===== src/rtl/upg_mode_ctrl_if.sv =====
// -----------------------------------------------------------------------------
// upg_mode_ctrl_if
// Bundle of the signals exchanged between the UART program-upload sequencer
// and its surroundings (button, UART programmer IP, programrom / dmemory32
// upload write ports, CPU reset tree).
//
// Signals
//   start_pg      raw start button (asynchronous to clk)
//   upg_wen_i     programmer write strobe
//   upg_adr_i     programmer word address, bit 14 selects dmem
//   upg_done_i    programmer finished (level)
//   upg_rst_o     reset to the UART programmer IP, active-high
//   cpu_rst_o     CPU reset hold, active-high
//   rom_wen_o     programrom upload write enable
//   dmem_wen_o    dmemory32 upload write enable
//   upg_adr_o     upg_adr_i[13:0] passed through to the memories
//   rom_words_o   ROM words written in the current / last upload
//   dmem_words_o  dmem words written in the current / last upload
//   busy_o        upload in progress (ARM or LOAD)
//   err_o         sticky upload-timeout flag
//
// Modports
//   slave   the sequencer itself
//   master  whatever drives the sequencer (top level or a testbench)
// -----------------------------------------------------------------------------
interface upg_mode_ctrl_if;
   logic        start_pg;
   logic        upg_wen_i;
   logic [14:0] upg_adr_i;
   logic        upg_done_i;
   logic        upg_rst_o;
   logic        cpu_rst_o;
   logic        rom_wen_o;
   logic        dmem_wen_o;
   logic [13:0] upg_adr_o;
   logic [14:0] rom_words_o;
   logic [14:0] dmem_words_o;
   logic        busy_o;
   logic        err_o;

   modport slave (
      input  start_pg,
      input  upg_wen_i,
      input  upg_adr_i,
      input  upg_done_i,
      output upg_rst_o,
      output cpu_rst_o,
      output rom_wen_o,
      output dmem_wen_o,
      output upg_adr_o,
      output rom_words_o,
      output dmem_words_o,
      output busy_o,
      output err_o
   );

   modport master (
      output start_pg,
      output upg_wen_i,
      output upg_adr_i,
      output upg_done_i,
      input  upg_rst_o,
      input  cpu_rst_o,
      input  rom_wen_o,
      input  dmem_wen_o,
      input  upg_adr_o,
      input  rom_words_o,
      input  dmem_words_o,
      input  busy_o,
      input  err_o
   );
endinterface


===== src/rtl/upg_mode_ctrl.sv =====
// -----------------------------------------------------------------------------
// upg_mode_ctrl
// Sequencer for UART program-upload mode. Debounces the start button, holds
// the CPU in reset while an upload is in progress, enables the UART
// programmer IP, steers every programmer write to the instruction ROM or the
// data memory, counts the words written to each and aborts a stalled upload.
//
// Ports
//   clk     single clock (programmer clock domain)
//   rst_n   asynchronous active-low reset
//   bus     upg_mode_ctrl_if.slave, see the interface file for the signals
//
// Parameters
//   DEBOUNCE_CYCLES  consecutive synced-high cycles before a press is accepted
//   RELEASE_CYCLES   cycles the CPU stays in reset after boot / after upload
//   TIMEOUT_CYCLES   maximum idle cycles between writes while loading
//
// State flow
//   BOOT -> RUN -> ARM -> LOAD -> DRAIN -> RUN
//                   \------------^  (done with no writes)
// -----------------------------------------------------------------------------
module upg_mode_ctrl #(
   parameter int DEBOUNCE_CYCLES = 1000,
   parameter int RELEASE_CYCLES  = 8,
   parameter int TIMEOUT_CYCLES  = 2000000
) (
   input  logic           clk,
   input  logic           rst_n,
   upg_mode_ctrl_if.slave bus
);

   localparam int DEB_W  = (DEBOUNCE_CYCLES > 2) ? $clog2(DEBOUNCE_CYCLES) : 1;
   localparam int REL_W  = (RELEASE_CYCLES  > 2) ? $clog2(RELEASE_CYCLES)  : 1;
   localparam int IDLE_W = (TIMEOUT_CYCLES  > 2) ? $clog2(TIMEOUT_CYCLES)  : 1;

   localparam logic [DEB_W-1:0]  DEB_LAST  = DEB_W'(DEBOUNCE_CYCLES - 1);
   localparam logic [REL_W-1:0]  REL_LAST  = REL_W'(RELEASE_CYCLES - 1);
   localparam logic [IDLE_W-1:0] IDLE_LAST = IDLE_W'(TIMEOUT_CYCLES - 1);
   localparam logic [14:0]       WORDS_MAX = 15'h7FFF;

   typedef enum logic [2:0] {
      S_BOOT  = 3'd0,
      S_RUN   = 3'd1,
      S_ARM   = 3'd2,
      S_LOAD  = 3'd3,
      S_DRAIN = 3'd4
   } state_t;

   // ------------------------------------------------------------------------
   // Declarations
   // ------------------------------------------------------------------------
   state_t            state_q, state_d;
   logic              busy_q, busy_d;
   logic              cpu_rst_q, cpu_rst_d;
   logic              upg_rst_q, upg_rst_d;

   logic [1:0]        sync_q;
   logic              btn_s;

   logic [DEB_W-1:0]  deb_cnt_q, deb_cnt_d;
   logic [REL_W-1:0]  rel_cnt_q, rel_cnt_d;
   logic [IDLE_W-1:0] idle_cnt_q, idle_cnt_d;
   logic              rearm_blk_q, rearm_blk_d;
   logic              err_q, err_d;

   logic              deb_done;
   logic              rel_done;
   logic              timeout_hit;
   logic              arm_entry;
   logic              wr_window;
   logic              rom_wen;
   logic              dmem_wen;
   logic [1:0]        wen_vec;

   // ------------------------------------------------------------------------
   // Button synchroniser (two flops, the raw button is asynchronous)
   // ------------------------------------------------------------------------
   always_ff @(posedge clk or negedge rst_n) begin
      if (!rst_n) begin
         sync_q <= 2'b00;
      end else begin
         sync_q <= {sync_q[0], bus.start_pg};
      end
   end

   assign btn_s = sync_q[1];

   // ------------------------------------------------------------------------
   // Event decode shared by the FSM and the counters
   // ------------------------------------------------------------------------
   // A press is accepted only when the re-arm latch is clear, so a button
   // still held from the previous upload cannot start another one.
   assign deb_done    = (state_q == S_RUN) && btn_s && !rearm_blk_q &&
                        (deb_cnt_q == DEB_LAST);
   assign rel_done    = (rel_cnt_q == REL_LAST);
   // A write in the same cycle restarts the idle window; done wins anyway.
   assign timeout_hit = (state_q == S_LOAD) && !bus.upg_wen_i &&
                        !bus.upg_done_i && (idle_cnt_q == IDLE_LAST);
   assign arm_entry   = deb_done;

   // ------------------------------------------------------------------------
   // FSM: state register (outputs registered alongside the state)
   // ------------------------------------------------------------------------
   always_ff @(posedge clk or negedge rst_n) begin
      if (!rst_n) begin
         state_q   <= S_BOOT;
         busy_q    <= 1'b0;
         cpu_rst_q <= 1'b1;
         upg_rst_q <= 1'b1;
      end else begin
         state_q   <= state_d;
         busy_q    <= busy_d;
         cpu_rst_q <= cpu_rst_d;
         upg_rst_q <= upg_rst_d;
      end
   end

   // ------------------------------------------------------------------------
   // FSM: next-state logic
   // ------------------------------------------------------------------------
   always_comb begin
      state_d = state_q;
      unique case (state_q)
         S_BOOT: begin
            if (rel_done) state_d = S_RUN;
         end
         S_RUN: begin
            if (deb_done) state_d = S_ARM;
         end
         S_ARM: begin
            // The first write is steered and counted in ARM itself; if done
            // coincides with it the upload is already over.
            if (bus.upg_done_i)     state_d = S_DRAIN;
            else if (bus.upg_wen_i) state_d = S_LOAD;
         end
         S_LOAD: begin
            if (bus.upg_done_i || timeout_hit) state_d = S_DRAIN;
         end
         S_DRAIN: begin
            if (rel_done) state_d = S_RUN;
         end
         default: begin
            state_d = S_BOOT;
         end
      endcase
   end

   // ------------------------------------------------------------------------
   // FSM: output logic, decoded from the next state so the registered
   // outputs change on the same edge as the state.
   // ------------------------------------------------------------------------
   always_comb begin
      busy_d    = 1'b0;
      cpu_rst_d = 1'b1;
      upg_rst_d = 1'b1;
      unique case (state_d)
         S_RUN: begin
            cpu_rst_d = 1'b0;
         end
         S_ARM, S_LOAD: begin
            busy_d    = 1'b1;
            upg_rst_d = 1'b0;
         end
         default: begin
            busy_d    = 1'b0;
         end
      endcase
   end

   // ------------------------------------------------------------------------
   // Debounce, release, idle counters, re-arm latch and error flag
   // ------------------------------------------------------------------------
   always_comb begin
      // Debounce: counts synced-high cycles in RUN, any low cycle restarts it.
      deb_cnt_d = '0;
      if ((state_q == S_RUN) && btn_s && !rearm_blk_q && !deb_done) begin
         deb_cnt_d = deb_cnt_q + DEB_W'(1);
      end

      // Release: the same counter times both BOOT and DRAIN.
      rel_cnt_d = '0;
      if (((state_q == S_BOOT) || (state_q == S_DRAIN)) && !rel_done) begin
         rel_cnt_d = rel_cnt_q + REL_W'(1);
      end

      // Idle: only LOAD is supervised; ARM may wait indefinitely.
      idle_cnt_d = '0;
      if ((state_q == S_LOAD) && !bus.upg_wen_i && !timeout_hit) begin
         idle_cnt_d = idle_cnt_q + IDLE_W'(1);
      end

      rearm_blk_d = rearm_blk_q;
      if (!btn_s) begin
         rearm_blk_d = 1'b0;
      end else if (deb_done) begin
         rearm_blk_d = 1'b1;
      end

      err_d = err_q;
      if (arm_entry) begin
         err_d = 1'b0;
      end else if (timeout_hit) begin
         err_d = 1'b1;
      end
   end

   always_ff @(posedge clk or negedge rst_n) begin
      if (!rst_n) begin
         deb_cnt_q   <= '0;
         rel_cnt_q   <= '0;
         idle_cnt_q  <= '0;
         rearm_blk_q <= 1'b0;
         err_q       <= 1'b0;
      end else begin
         deb_cnt_q   <= deb_cnt_d;
         rel_cnt_q   <= rel_cnt_d;
         idle_cnt_q  <= idle_cnt_d;
         rearm_blk_q <= rearm_blk_d;
         err_q       <= err_d;
      end
   end

   // ------------------------------------------------------------------------
   // Write steering: only ARM and LOAD may reach the memories. Because it is
   // decoded from state_q, an asynchronous reset kills both enables at once.
   // ------------------------------------------------------------------------
   assign wr_window = (state_q == S_ARM) || (state_q == S_LOAD);
   assign rom_wen   = wr_window && bus.upg_wen_i && !bus.upg_adr_i[14];
   assign dmem_wen  = wr_window && bus.upg_wen_i &&  bus.upg_adr_i[14];
   assign wen_vec   = {dmem_wen, rom_wen};

   // ------------------------------------------------------------------------
   // Word counters: index 0 = ROM, index 1 = dmem. Cleared on ARM entry,
   // saturating, and holding their value after the upload for inspection.
   // ------------------------------------------------------------------------
   for (genvar gi = 0; gi < 2; gi++) begin : g_words
      logic [14:0] words_q, words_d;

      always_comb begin
         words_d = words_q;
         if (arm_entry) begin
            words_d = '0;
         end else if (wen_vec[gi] && (words_q != WORDS_MAX)) begin
            words_d = words_q + 15'd1;
         end
      end

      always_ff @(posedge clk or negedge rst_n) begin
         if (!rst_n) begin
            words_q <= '0;
         end else begin
            words_q <= words_d;
         end
      end
   end

   // ------------------------------------------------------------------------
   // Outputs
   // ------------------------------------------------------------------------
   assign bus.upg_rst_o    = upg_rst_q;
   assign bus.cpu_rst_o    = cpu_rst_q;
   assign bus.busy_o       = busy_q;
   assign bus.err_o        = err_q;
   assign bus.rom_wen_o    = rom_wen;
   assign bus.dmem_wen_o   = dmem_wen;
   assign bus.upg_adr_o    = bus.upg_adr_i[13:0];
   assign bus.rom_words_o  = g_words[0].words_q;
   assign bus.dmem_words_o = g_words[1].words_q;

endmodule


===== src/flat_wrapper.sv =====
// flat-port wrapper written by rule: the top's interface ports become plain ports
module upg_mode_ctrl_flat 
#(
   parameter int DEBOUNCE_CYCLES = 1000,
   parameter int RELEASE_CYCLES  = 8,
   parameter int TIMEOUT_CYCLES  = 2000000
)
  (clk, rst_n, bus_start_pg, bus_upg_wen_i, bus_upg_adr_i, bus_upg_done_i, bus_upg_rst_o, bus_cpu_rst_o, bus_rom_wen_o, bus_dmem_wen_o, bus_upg_adr_o, bus_rom_words_o, bus_dmem_words_o, bus_busy_o, bus_err_o);
  upg_mode_ctrl_if bus_i ();
  input  logic clk;
  input  logic rst_n;
  input wire logic [$bits(bus_i.start_pg)-1:0] bus_start_pg;
  input wire logic [$bits(bus_i.upg_wen_i)-1:0] bus_upg_wen_i;
  input wire logic [$bits(bus_i.upg_adr_i)-1:0] bus_upg_adr_i;
  input wire logic [$bits(bus_i.upg_done_i)-1:0] bus_upg_done_i;
  output wire logic [$bits(bus_i.upg_rst_o)-1:0] bus_upg_rst_o;
  output wire logic [$bits(bus_i.cpu_rst_o)-1:0] bus_cpu_rst_o;
  output wire logic [$bits(bus_i.rom_wen_o)-1:0] bus_rom_wen_o;
  output wire logic [$bits(bus_i.dmem_wen_o)-1:0] bus_dmem_wen_o;
  output wire logic [$bits(bus_i.upg_adr_o)-1:0] bus_upg_adr_o;
  output wire logic [$bits(bus_i.rom_words_o)-1:0] bus_rom_words_o;
  output wire logic [$bits(bus_i.dmem_words_o)-1:0] bus_dmem_words_o;
  output wire logic [$bits(bus_i.busy_o)-1:0] bus_busy_o;
  output wire logic [$bits(bus_i.err_o)-1:0] bus_err_o;
  assign bus_i.start_pg = bus_start_pg;
  assign bus_i.upg_wen_i = bus_upg_wen_i;
  assign bus_i.upg_adr_i = bus_upg_adr_i;
  assign bus_i.upg_done_i = bus_upg_done_i;
  assign bus_upg_rst_o = bus_i.upg_rst_o;
  assign bus_cpu_rst_o = bus_i.cpu_rst_o;
  assign bus_rom_wen_o = bus_i.rom_wen_o;
  assign bus_dmem_wen_o = bus_i.dmem_wen_o;
  assign bus_upg_adr_o = bus_i.upg_adr_o;
  assign bus_rom_words_o = bus_i.rom_words_o;
  assign bus_dmem_words_o = bus_i.dmem_words_o;
  assign bus_busy_o = bus_i.busy_o;
  assign bus_err_o = bus_i.err_o;
  upg_mode_ctrl #(.DEBOUNCE_CYCLES(DEBOUNCE_CYCLES), .RELEASE_CYCLES(RELEASE_CYCLES), .TIMEOUT_CYCLES(TIMEOUT_CYCLES)) u_core (.clk(clk), .rst_n(rst_n), .bus(bus_i));
endmodule

===== config.mk =====
export PLATFORM = ihp-sg13g2
export DESIGN_NAME = upg_mode_ctrl_flat
export DESIGN_NICKNAME = d
export VERILOG_FILES = /design/src/rtl/upg_mode_ctrl_if.sv /design/src/rtl/upg_mode_ctrl.sv /design/src/flat_wrapper.sv
export SDC_FILE = /design/constraint.sdc
export NUM_CORES = 1
export LEC_CHECK = 0
export BUFFER_PORTS_ARGS = -buffer_cell sg13g2_buf_2
export CAP_MARGIN = 25
export CORE_ASPECT_RATIO = 0.8
export CORE_MARGIN = 25
export CORE_UTILIZATION = 35
export DETAILED_ROUTE_END_ITERATION = 16
export MAX_ROUTING_LAYER = Metal4
export PLACE_DENSITY = 0.54
export SYNTH_ARGS = -nofsm -noshare
export SYNTH_HDL_FRONTEND = slang
export SYNTH_SLANG_ARGS = --single-unit

===== constraint.sdc =====
create_clock -name clk -period 2.78 [get_ports clk]
set_clock_uncertainty 0.05 [all_clocks]
set_input_delay 0 -clock clk [delete_from_list [all_inputs] [get_ports clk]]
set_output_delay 0 -clock clk [all_outputs]
set_load 0.01 [all_outputs]

[Word-level counts from Yosys, hierarchy flattened]
Index checks and enable logic that the tools add are counted.
Operators by class
  $add $sub $neg: 5
  equality and inequality tests: 13
  multiplexer cells: 20
  reductions and logical operators: 30
Operator list (count)
  $mux 15: 4
  $add 15x1->15 const B: 2
  $ne 15x15->1 const B: 2
  $add 21x1->21 const B: 1
  $eq 21x21->1 const B: 1
  $mux 21: 1
  $mux 3: 6
  $logic_and 1x1->1: 14
  $eq 3x2->1 const B: 4
  $pmux 3 s4: 1
  $add 10x1->10 const B: 1
  $eq 10x10->1 const B: 1
  $mux 10: 1
  $logic_not 1->1: 7
  $mux 1: 7
  $eq 3x1->1 const B: 2
  $eq 3x3->1 const B: 2
  $reduce_bool 2->1: 3
  $reduce_or 2->1: 2
  $add 3x1->3 const B: 1
  $logic_not 3->1: 1
  $logic_or 1x1->1: 3
  $ne 2x2->1 const B: 1
Storage, ports and cells
  flip-flop bits (word level): 74
  input port bits: 20
  output and inout bits: 50
  logic and storage cells: 80

[Longest topological paths before layout]
Gate-level depths: netlist of the first run.
  depth after elaboration: 10
  mapped depth: 7
  gate-level depth less buffers: 5

[Worst setup path after synthesis of the first run]
OpenSTA, ideal clock, no wires.
  kind: register to register
  start: register u_core.idle_cnt_q[0]
  end: register u_core.state_q[0]
  library setup time: 119 ps
  arrival: 1060 ps
  required time: 2611 ps
  path slack: 1552 ps
  stages on the path, launching flop included: 6
  path buffers: 0
  clock period less this slack: 1228 ps
  cell sequence: dfrbpq_1 > and4_1 > and4_1 > nand4_1 > a21o_1 > a21o_1
Between the ends
  longest elaborated chain between the ends: 5
Ends and longest elaborated chain
  start, declared: RTL line upg_mode_ctrl.sv:62  | logic [IDLE_W-1:0] idle_cnt_q, idle_cnt_d;
  start signal, assigned: RTL line upg_mode_ctrl.sv:217  | idle_cnt_q <= idle_cnt_d;
  $eq 21x21->1: RTL line upg_mode_ctrl.sv:98  | !bus.upg_done_i && (idle_cnt_q == IDLE_LAST);
  $logic_and 1x1->1: RTL line upg_mode_ctrl.sv:98
  $logic_or 1x1->1: RTL line upg_mode_ctrl.sv:137  | if (bus.upg_done_i || timeout_hit) state_d = S_DRAIN;
  $mux 3: RTL line upg_mode_ctrl.sv:137
  $pmux 3 s4: RTL line upg_mode_ctrl.sv:123  | unique case (state_q)
  net u_core.state_d[0]: RTL line upg_mode_ctrl.sv:52  | state_t state_q, state_d;
  end signal, assigned: RTL line upg_mode_ctrl.sv:111  | state_q <= state_d;
  end, declared: RTL line upg_mode_ctrl.sv:52
The timed path passes the listed nets, and every way through them passes these cells.
A chain may end at the register's enable or synchronous reset.

[Final worst setup path of the first run]
  start: register u_core.idle_cnt_q[0]
  end: register u_core.state_q[2]
The elaborated chain is that of the path after synthesis.

==> impl_metrics.tcl, run 1 <==
set metrics [dict create \
    ys_seq_area_share_pct 54.30 \
    syn_inst 375 \
    dp_cells 413 \
    syn_avg_cell_area_um2 17.56 \
    path_class "reg2reg" \
    cts_tree "built" \
    tightestPinTransition_ns 0.3742 \
    insertedDiodeCount 0 \
    cts_setup_buffers 0 \
    fanout_violations 1 \
    synth.distinct_cells 32 \
    overflow 0 \
    maxCapViolCount 0 \
    synth_most_common_cell "dfrbpq_1" \
    hpwl_um 8445 \
    dr.pass1.iters 4 \
    final_core_util_pct 43.29 \
    insertion_delay_ns 0.29 \
    status "finished, violations left" \
    r2r_slack_ns 1.11 \
    r2r_start "u_core.idle_cnt_q[0]" \
    root_buffer "buf_8" \
    hold_start "bus_start_pg" \
    routabilityCongestion 0.5820 \
    cellLeakagePower_nw 702.3 \
    synth_nets 395 \
    final_nets 472 \
    core_um2 18460 \
    synth_top_flop_cell "dfrbpq_1" \
    die_w_um 203.4 \
    ant_nets 0 \
    cp-startpoint "u_core.idle_cnt_q[0]" \
    track_usage_pct 6.730 \
    yosysTopAreaCell "dfrbpq_1" \
    wl_metal2_um 6525 \
    htree_levels 4 \
    drt_iter0_markers 52 \
    routed_wl_um 12130 \
    start_util_pct 35.67 \
    routed.top_layer "Metal4" \
    areaGrowthSynthToFinish_pct 21.35 \
    route.metal3.wl_um 5578 \
    numCtsBuffers 17 \
    synth_seq_cells 73 \
    vias_per_cell 5.897 \
    vias 2695 \
    grt_pass1_wl_um 19150 \
    hp-class "in2reg" \
    clk_path_buf_depth 2 \
    fin_crit_ns 1.671 \
    drc 0 \
    worstPathArrival_ns 1.79 \
    ios 70 \
    path_max_fanout 6 \
    taps 0 \
    yosys.area.top_type_share_pct 54.30 \
    worstPathRequired_ns 2.90 \
    syn_area_um2 6586 \
    max_freq_ghz 0.5985 \
    grt_pass1_vias 2936 \
    hold_viol 0 \
    totalNegativeSetupSlack_ns 0 \
    wl_metal4_um 22 \
    die-area_um2 35120 \
    violations "fanout limit" \
    clock_sinks 73 \
    synthTopCellsByArea "dfrbpq_1 54%, nor2_1 6.5%, xnor2_1 5.5%" \
    cp-start-kind "flop" \
    grt_max_degree 17 \
    wire_per_inst_um 26.54 \
    antenna_found_initial 0 \
    finalNonFillerCells 457 \
    num_rows 32 \
    rsz0062_at_grt "no" \
    drv_slew 0 \
    power.density_nw_per_um2 356.1 \
    setup_viol 0 \
    die_height_um 172.7 \
    clkTransAtPathRegs_ns 0.03 \
    end_kind "flop" \
    slew_headroom_pct 85.08 \
    port-buffer-count 41 \
    drive_gt1_share_pct 14.22 \
    period_share_pct 60.10 \
    yosysWarnings 1 \
    synth_commonest_cells "73 x dfrbpq_1, 59 x nor2_1, 25 x xnor2_1" \
    max-vdd-ir-drop_mv 4.734 \
]
-- final timing paths --
path	endpoint	cells after the start
worst max-delay path	u_core.state_q[2]	5
worst min-delay path	u_core.sync_q[0]	2
worst max register to register	u_core.state_q[2]	5
worst min register to register	u_core.sync_q[1]	0
max in group asynchronous	u_core.idle_cnt_q[0]	5
min in group asynchronous	u_core.bus.dmem_words_o[12]	2
-- cells in the final DEF, fill, tap and decap left out --
cell / instances
dfrbpq_1: 73
nor2_1: 59
buf_2: 41
inv_1: 25
xnor2_1: 25
nand2_1: 21
nand3_1: 20
dlygate4sd3_1: 20
nor3_1: 17
buf_16: 16
buf_1: 16
nand4_1: 15
xor2_1: 15
a21oi_1: 14
and2_1: 12
nor2b_1: 11
nor4_1: 8
nand2b_1: 7
o21ai_1: 5
and4_1: 5
and3_1: 5
mux2_1: 5
a21o_1: 4
or2_1: 3
nor4_2: 3
nor3_2: 3
or3_1: 3
a22oi_1: 1
nand2b_2: 1
nand3b_1: 1
a221oi_1: 1
or4_1: 1
buf_8: 1
-- routing by layer --
metal / vias up / global-route usage [%]
Metal1: 1473 / -
Metal2: 1215 / 11.74
Metal3: 7 / 8.017
Metal4: 0 / 0
Metal5: - / -
-- stage by stage --
stage | power (mW) | area, µm² | setup WS (ns) | hold WS (ns)
3_5_place_dp | 1.620 | 6878 | 1.198 | -0.04996
6_report | 2.846 | 7992 | 1.109 | 0.1310
2_1_floorplan | 1.580 | 6586 | 1.552 | -0.01777
4_1_cts | 2.870 | 7992 | 1.127 | 0.1193
5_1_grt | 2.933 | 7992 | 0.9796 | 0.1161
3_3_place_gp | 1.622 | 6878 | 1.222 | -0.04996
-- cell type report --
| type | count | area, µm² |
|---|---|---|
| clock buffers | 17 | 749.3 |
| clock inverters | 7 | 38.10 |
| fillers | 1096 | 10470 |
| inverters | 18 | 97.98 |
| multi-input cells | 265 | 2716 |
| flip-flops and latches | 73 | 3576 |
| repair buffers | 77 | 814.7 |
-- critical path, stage by stage, from the launching register on --
cell	delay, ns
dfrbpq_1	0.23
and4_1	0.21
and4_1	0.21
nand4_1	0.29
o21ai_1	0.16
dlygate4sd3_1	0.40
-- registers in the layout, summed over array words and instances, names as in the netlist, 2 cells and up --
| signal | flops |
|---|---|
| u_core.deb_cnt_q | 10 |
| u_core.idle_cnt_q | 21 |
| u_core.rel_cnt_q | 3 |
| u_core.sync_q | 2 |
| u_core.bus.dmem_words_o | 15 |
| u_core.state_q | 2 |
| u_core.bus.rom_words_o | 15 |
-- kinds of logic (layout without fill, tap and decap cells) --
group           after synthesis  after routing  synth area share, %
simple gates                195            195                27.27
compound gates               25             25                3.774
buf+inv                      37            119                4.463
mux                           5              5                1.377
xor+xnor                     40             40                8.815
flops                        73             73                54.30
-- repair_timing --
| action | 4_1_cts | 5_1_grt |
|---|---|---|
| endpoints found under the hold margin | 31 | 0 |
| hold buffers | 20 | 0 |
| resized for setup | 0 | 0 |
-- report_power, final --
group	total [mW]	switching [mW]	internal [mW]
logic	0.122	0.0626	0.0592
clock network	1.22	0.351	0.867
registers	1.51	0.0266	1.48
total	2.85	0.441	2.40
No activity file was read; power rests on OpenSTA's default activity.
==> inputs of run 2 (changes only) <==
--- a/config.mk
+++ b/config.mk
@@ -12,7 +12,7 @@
 export CORE_UTILIZATION = 35
 export DETAILED_ROUTE_END_ITERATION = 16
 export MAX_ROUTING_LAYER = Metal4
-export PLACE_DENSITY = 0.54
+export PLACE_DENSITY = 0.56
 export SYNTH_ARGS = -nofsm -noshare
 export SYNTH_HDL_FRONTEND = slang
 export SYNTH_SLANG_ARGS = --single-unit
==> constraint.sdc (replaced) <==
create_clock -name clk -period 1.4 [get_ports clk]
set_clock_uncertainty 0.05 [all_clocks]
set_input_delay 0 -clock clk [delete_from_list [all_inputs] [get_ports clk]]
set_output_delay 0 -clock clk [all_outputs]
set_load 0.01 [all_outputs]
==> run 2 against run 1 <==
Net effect: the flow still finishes with violations (fanout limit); die area did not move; sequential power rose by 98%; highest routed layer unchanged; non-clock buffer count rose by 25; fmax rose by 32%; critical path type unchanged; combinational power rose by 100%; via count rose by 6.0%.
==> impl_metrics.tcl, run 2 (synthesized netlist as in run 1, its figures left out) <==
set metrics [dict create \
    path_max_fanout 6 \
    tightestPinTransition_ns 0.2984 \
    internal_power_mw 4.782 \
    antenna_found_initial 0 \
    start_util_pct 35.67 \
    wl_metal4_um 86 \
    areaGrowthSynthToFinish_pct 24.85 \
    maxCapViolCount 0 \
    period_share_pct 90.67 \
    total_power_mw 5.658 \
    cp-start-kind "flop" \
    numCtsBuffers 17 \
    worstPathBufferInverterCount 2 \
    r2r_cells 7 \
    hold_viol 0 \
    holdPathStages 2 \
    cp_top_family "simple AND/OR/NAND/NOR gates" \
    routabilityCongestion 0.5795 \
    slew_headroom_pct 88.10 \
    vias_per_cell 5.927 \
    violations "fanout limit" \
    p_sw_mw 0.8762 \
    fanout_violations 1 \
    root_buffer "buf_8" \
    final_common_cell "dfrbpq_1" \
    pwr-share-comb_pct 4.4 \
    largest_register "u_core.idle_cnt_q" \
    core_um2 18460 \
    insertedDiodeCount 0 \
    routed_wl_um 12730 \
    power.density_nw_per_um2 688.1 \
    fin_crit_ns 1.269 \
    vias 2857 \
    taps 0 \
    ant_nets 0 \
    die_height_um 172.7 \
    end_kind "flop" \
    insertion_delay_ns 0.30 \
    die-area_um2 35120 \
    route.metal3.wl_um 5827 \
    drv_slew 0 \
    mostFrequentLayoutCells "73 x dfrbpq_1, 59 x nor2_1, 46 x buf_2" \
    r2r_slack_ns 0.13 \
    rr_endpoint "u_core.idle_cnt_q[10]" \
    max-vdd-ir-drop_mv 8.282 \
    htree_levels 4 \
    path_cells "nand4_1 > nor3_2 > buf_1 > buf_1 > nand2_1 > xnor2_1 > nor2_1" \
    r2r_start "u_core.idle_cnt_q[7]" \
    cellLeakagePower_nw 686.0 \
    grt_pass1_wl_um 20130 \
    hp-class "in2reg" \
    critPathMaxStageDelay_ns 0.24 \
    switching_share_pct 15.48 \
    wire_per_inst_um 26.41 \
    worstPathRequired_ns 1.52 \
    pwr-share-seq_pct 52.8 \
    clock_sinks 73 \
    drt_iter0_markers 108 \
    setup_viol 0 \
    num_rows 32 \
    crit_path_frequent_cell "buf_1" \
    die_w_um 203.4 \
    cts_tree "built" \
    status "finished, violations left" \
    max_freq_ghz 0.7878 \
    clk_path_buf_depth 2 \
    port-buffer-count 41 \
    hpwl_um 8891 \
    grt_pass1_vias 3053 \
    dr.pass1.iters 4 \
    wl_metal2_um 6814 \
    drc 0 \
    totalNegativeSetupSlack_ns 0 \
    hold_end "u_core.sync_q[0]" \
    clkTransAtPathRegs_ns 0.03 \
    worstPathArrival_ns 1.39 \
    overflow 0 \
    final_nets 497 \
    path_class "reg2reg" \
    rsz0062_at_grt "no" \
    track_usage_pct 7.161 \
    clkPwrFrac_pct 42.8 \
    routed.top_layer "Metal4" \
    crit_slowest_cell "nand4_1" \
    grt_max_degree 17 \
    hold_start "bus_start_pg" \
    drive_gt1_share_pct 15.56 \
    largest_reg_flops 21 \
    ios 70 \
]
## run 2: changes by cell type in the layout (fill, tap and decap cells not counted)
cell,delta
buf_8,+1
buf_4,+3
nor4_1,-1
dlygate4sd3_1,-1
nor4_2,+1
buf_1,+17
buf_2,+5
## run 2: per-stage QoR
stage	cell area [µm²]	utilization [%]	cells	hold slack [ns]	worst slack, ns
2_1_floorplan	6586	-	375	-0.01777	0.1715
3_3_place_gp	7067	38.28	433	-0.04996	0.09674
3_5_place_dp	7067	38.28	433	-0.04996	0.08229
4_1_cts	8165	44.22	476	0.1078	0.06449
5_1_grt	8223	44.54	482	0.1117	0.01120
6_report	8223	44.54	482	0.1197	0.1306
## run 2: layout make-up
type                       instances  area (µm²)
clock inverter                     7       38.10
fill                            1106       10240
clock buffer                      17       749.3
timing repair buffer             102        1034
multi-input combinational        265        2727
inverter                          18       97.98
sequential                        73        3576
## run 2: how the worst max path moves through the flow
stage                              startpoint                          to  slack [ns]  cells past startpoint
finish                   u_core.idle_cnt_q[7]       u_core.idle_cnt_q[10]        0.13                      7
global route        u_core.bus.rom_words_o[2]  u_core.bus.rom_words_o[11]        0.01                      5
CTS                      u_core.idle_cnt_q[0]       u_core.idle_cnt_q[14]        0.06                      5
detailed placement       u_core.idle_cnt_q[0]        u_core.idle_cnt_q[2]        0.08                      7
global placement         u_core.idle_cnt_q[0]       u_core.idle_cnt_q[14]         0.1                      5
floorplan                u_core.idle_cnt_q[0]           u_core.state_q[0]        0.17                      5
## run 2: routing by layer
| metal | up-vias | global-route usage [%] |
|---|---|---|
| Metal5 | - | - |
| Metal2 | 1303 | 12.43 |
| Metal4 | 0 | 0 |
| Metal3 | 25 | 8.581 |
| Metal1 | 1529 | - |
## run 2: power groups by stage
stage	logic [mW]	registers [mW]	clock network, mW
after floorplan	0.133	3.00	0
after global placement	0.211	3.01	0
after detailed placement	0.213	3.01	0
after CTS	0.257	2.99	2.47
after global routing	0.280	3.00	2.57
final	0.248	2.99	2.42
## run 2: repair_timing
action | CTS | global route
hold endpoints to repair | 25 | 0
endpoints found under the setup margin | 0 | 16
gates resized for setup | 0 | 2
hold buffers | 19 | 0
setup buffers | 0 | 6
==> inputs of run 3 (changes only) <==
--- a/config.mk
+++ b/config.mk
@@ -13,6 +13,7 @@
 export DETAILED_ROUTE_END_ITERATION = 16
 export MAX_ROUTING_LAYER = Metal4
 export PLACE_DENSITY = 0.56
+export RECOVER_POWER = 50
 export SYNTH_ARGS = -nofsm -noshare
 export SYNTH_HDL_FRONTEND = slang
 export SYNTH_SLANG_ARGS = --single-unit
==> run 3 against run 2 <==
Net effect: the run still ends with fanout limit unresolved; via count is 0.53% lower; global-route usage stayed put; count of clock-buffer cells in the layout stayed put; wire length hardly changed; first-iteration DRC count is 1.9% lower; clock power hardly changed; setup slack hardly changed; fmax hardly changed.
==> impl_metrics.tcl, run 3 (synthesized netlist as in run 1, its figures left out) <==
set metrics [dict create \
    vias 2842 \
    pwr-share-seq_pct 52.8 \
    fin_crit_ns 1.269 \
    dp_cells 433 \
    antenna_found_initial 0 \
    hpwl_um 8891 \
    die-area_um2 35120 \
    final_nets 497 \
    totalNegativeSetupSlack_ns 0 \
    path_class "reg2reg" \
    route.metal3.wl_um 5805 \
    maxCapViolCount 0 \
    setup_viol 0 \
    worstSetupEndpoint "u_core.idle_cnt_q[10]" \
    max-vdd-ir-drop_mv 8.279 \
    cp-start-kind "flop" \
    clkPwrFrac_pct 42.9 \
    grt_pass1_wl_um 20130 \
    insertion_delay_ns 0.30 \
    clock_sinks 73 \
    status "finished, violations left" \
    largest_reg_flops 21 \
    pwr-share-comb_pct 4.3 \
    finalNonFillerCells 482 \
    areaGrowthSynthToFinish_pct 23.77 \
    r2r_cells 7 \
    drv_slew 0 \
    wl_metal4_um 79 \
    r2r_start "u_core.idle_cnt_q[7]" \
    hp-class "in2reg" \
    root_buffer "buf_8" \
    tightestPinTransition_ns 0.2986 \
    numCtsBuffers 17 \
    fanout_violations 1 \
    grt_max_degree 17 \
    insertedDiodeCount 0 \
    power.density_nw_per_um2 693.5 \
    grt_pass1_vias 3053 \
    core_um2 18460 \
    internal_power_mw 4.776 \
    drive_gt1_share_pct 8.091 \
    worstPathArrival_ns 1.39 \
    switching_share_pct 15.51 \
    ant_nets 0 \
    wire_per_inst_um 26.40 \
    violations "fanout limit" \
    cts_tree "built" \
    routed_wl_um 12720 \
    die_height_um 172.7 \
    hold_viol 0 \
    largest_register "u_core.idle_cnt_q" \
    port-buffer-count 41 \
    clk_path_buf_depth 2 \
    vias_per_cell 5.896 \
    overflow 0 \
    cellLeakagePower_nw 684.8 \
    htree_levels 4 \
    start_util_pct 35.67 \
    track_usage_pct 7.161 \
    final_common_cell "dfrbpq_1" \
    rsz0062_at_grt "no" \
    r2r_slack_ns 0.13 \
    wl_metal2_um 6838 \
    ios 70 \
    routabilityCongestion 0.5795 \
    end_kind "flop" \
    taps 0 \
    mostFrequentLayoutCells "73 x dfrbpq_1, 69 x buf_1, 59 x nor2_1" \
    slew_headroom_pct 88.09 \
    drc 0 \
    rr_endpoint "u_core.idle_cnt_q[10]" \
    p_sw_mw 0.8766 \
    worstPathRequired_ns 1.52 \
    clkTransAtPathRegs_ns 0.03 \
    num_rows 32 \
    cp-startpoint "u_core.idle_cnt_q[7]" \
    max_freq_ghz 0.7880 \
    dr.pass1.iters 4 \
    period_share_pct 90.64 \
    drt_iter0_markers 106 \
    die_w_um 203.4 \
    path_max_fanout 6 \
]
[run 3: cell count changes in the layout (fill, tap and decap cells not counted)]
cell	delta
buf_2	-35
buf_4	-1
buf_1	+36
[run 3: power groups by stage]
stage                     logic (mW)  registers, mW  clock network (mW)
after floorplan                0.133           3.00                   0
after CTS                      0.257           2.99                2.47
after global routing           0.275           3.00                2.57
final                          0.242           2.99                2.42
after global placement         0.211           3.01                   0
after detailed placement       0.213           3.01                   0
[run 3: area by class of cell]
cell class | count | area [µm²]
clock inverters | 7 | 38.10
multi-input cells | 265 | 2727
flip-flops and latches | 73 | 3576
repair buffers | 102 | 963.4
fillers | 1119 | 10310
clock buffers | 17 | 749.3
inverters | 18 | 97.98
[run 3: worst min-delay path by stage]
stage / start / endpoint / slack (ns) / depth (start not counted)
CTS: bus_start_pg / u_core.sync_q[0] / 0.11 / 2
global route: bus_start_pg / u_core.sync_q[0] / 0.11 / 2
detailed placement: bus_upg_adr_i[12] / bus_upg_adr_o[12] / -0.05 / 0
floorplan: bus_start_pg / u_core.sync_q[0] / -0.02 / 0
global placement: bus_upg_adr_i[12] / bus_upg_adr_o[12] / -0.05 / 0
finish: bus_start_pg / u_core.sync_q[0] / 0.11 / 2
[run 3: per-stage QoR]
stage / instance area, µm² / setup WS [ns] / utilization, % / hold WS [ns] / total power [mW]
after floorplan: 6586 / 0.1715 / - / -0.01777 / 3.137
final: 8152 / 0.1310 / 44.15 / 0.1138 / 5.653
after detailed placement: 7067 / 0.08229 / 38.28 / -0.04996 / 3.228
after global routing: 8152 / 0.01164 / 44.15 / 0.1124 / 5.839
after global placement: 7067 / 0.09674 / 38.28 / -0.04996 / 3.223
after CTS: 8165 / 0.06449 / 44.22 / 0.1078 / 5.716
[run 3: per-layer routing]
layer   vias up  global-route usage [%]  part of all wire (%)
Metal4        0                       0                  0.62
Metal2     1290                   12.43                    54
Metal5        -                       -                     0
Metal3       20                   8.581                    46
Metal1     1532                       -                     -
[run 3: critical path, stage by stage (launching register included)]
cell and delay, ns:
dfrbpq_1 0.21, nand4_1 0.23, nor3_2 0.22, buf_1 0.13, buf_1 0.09, nand2_1 0.07, xnor2_1 0.10, nor2_1 0.05
[run 3: what timing repair did]
item	CTS	global route
hold endpoints to repair	25	0
endpoints found under the setup margin	0	16
setup buffers	0	6
hold buffers	19	0
gates resized for setup	0	2
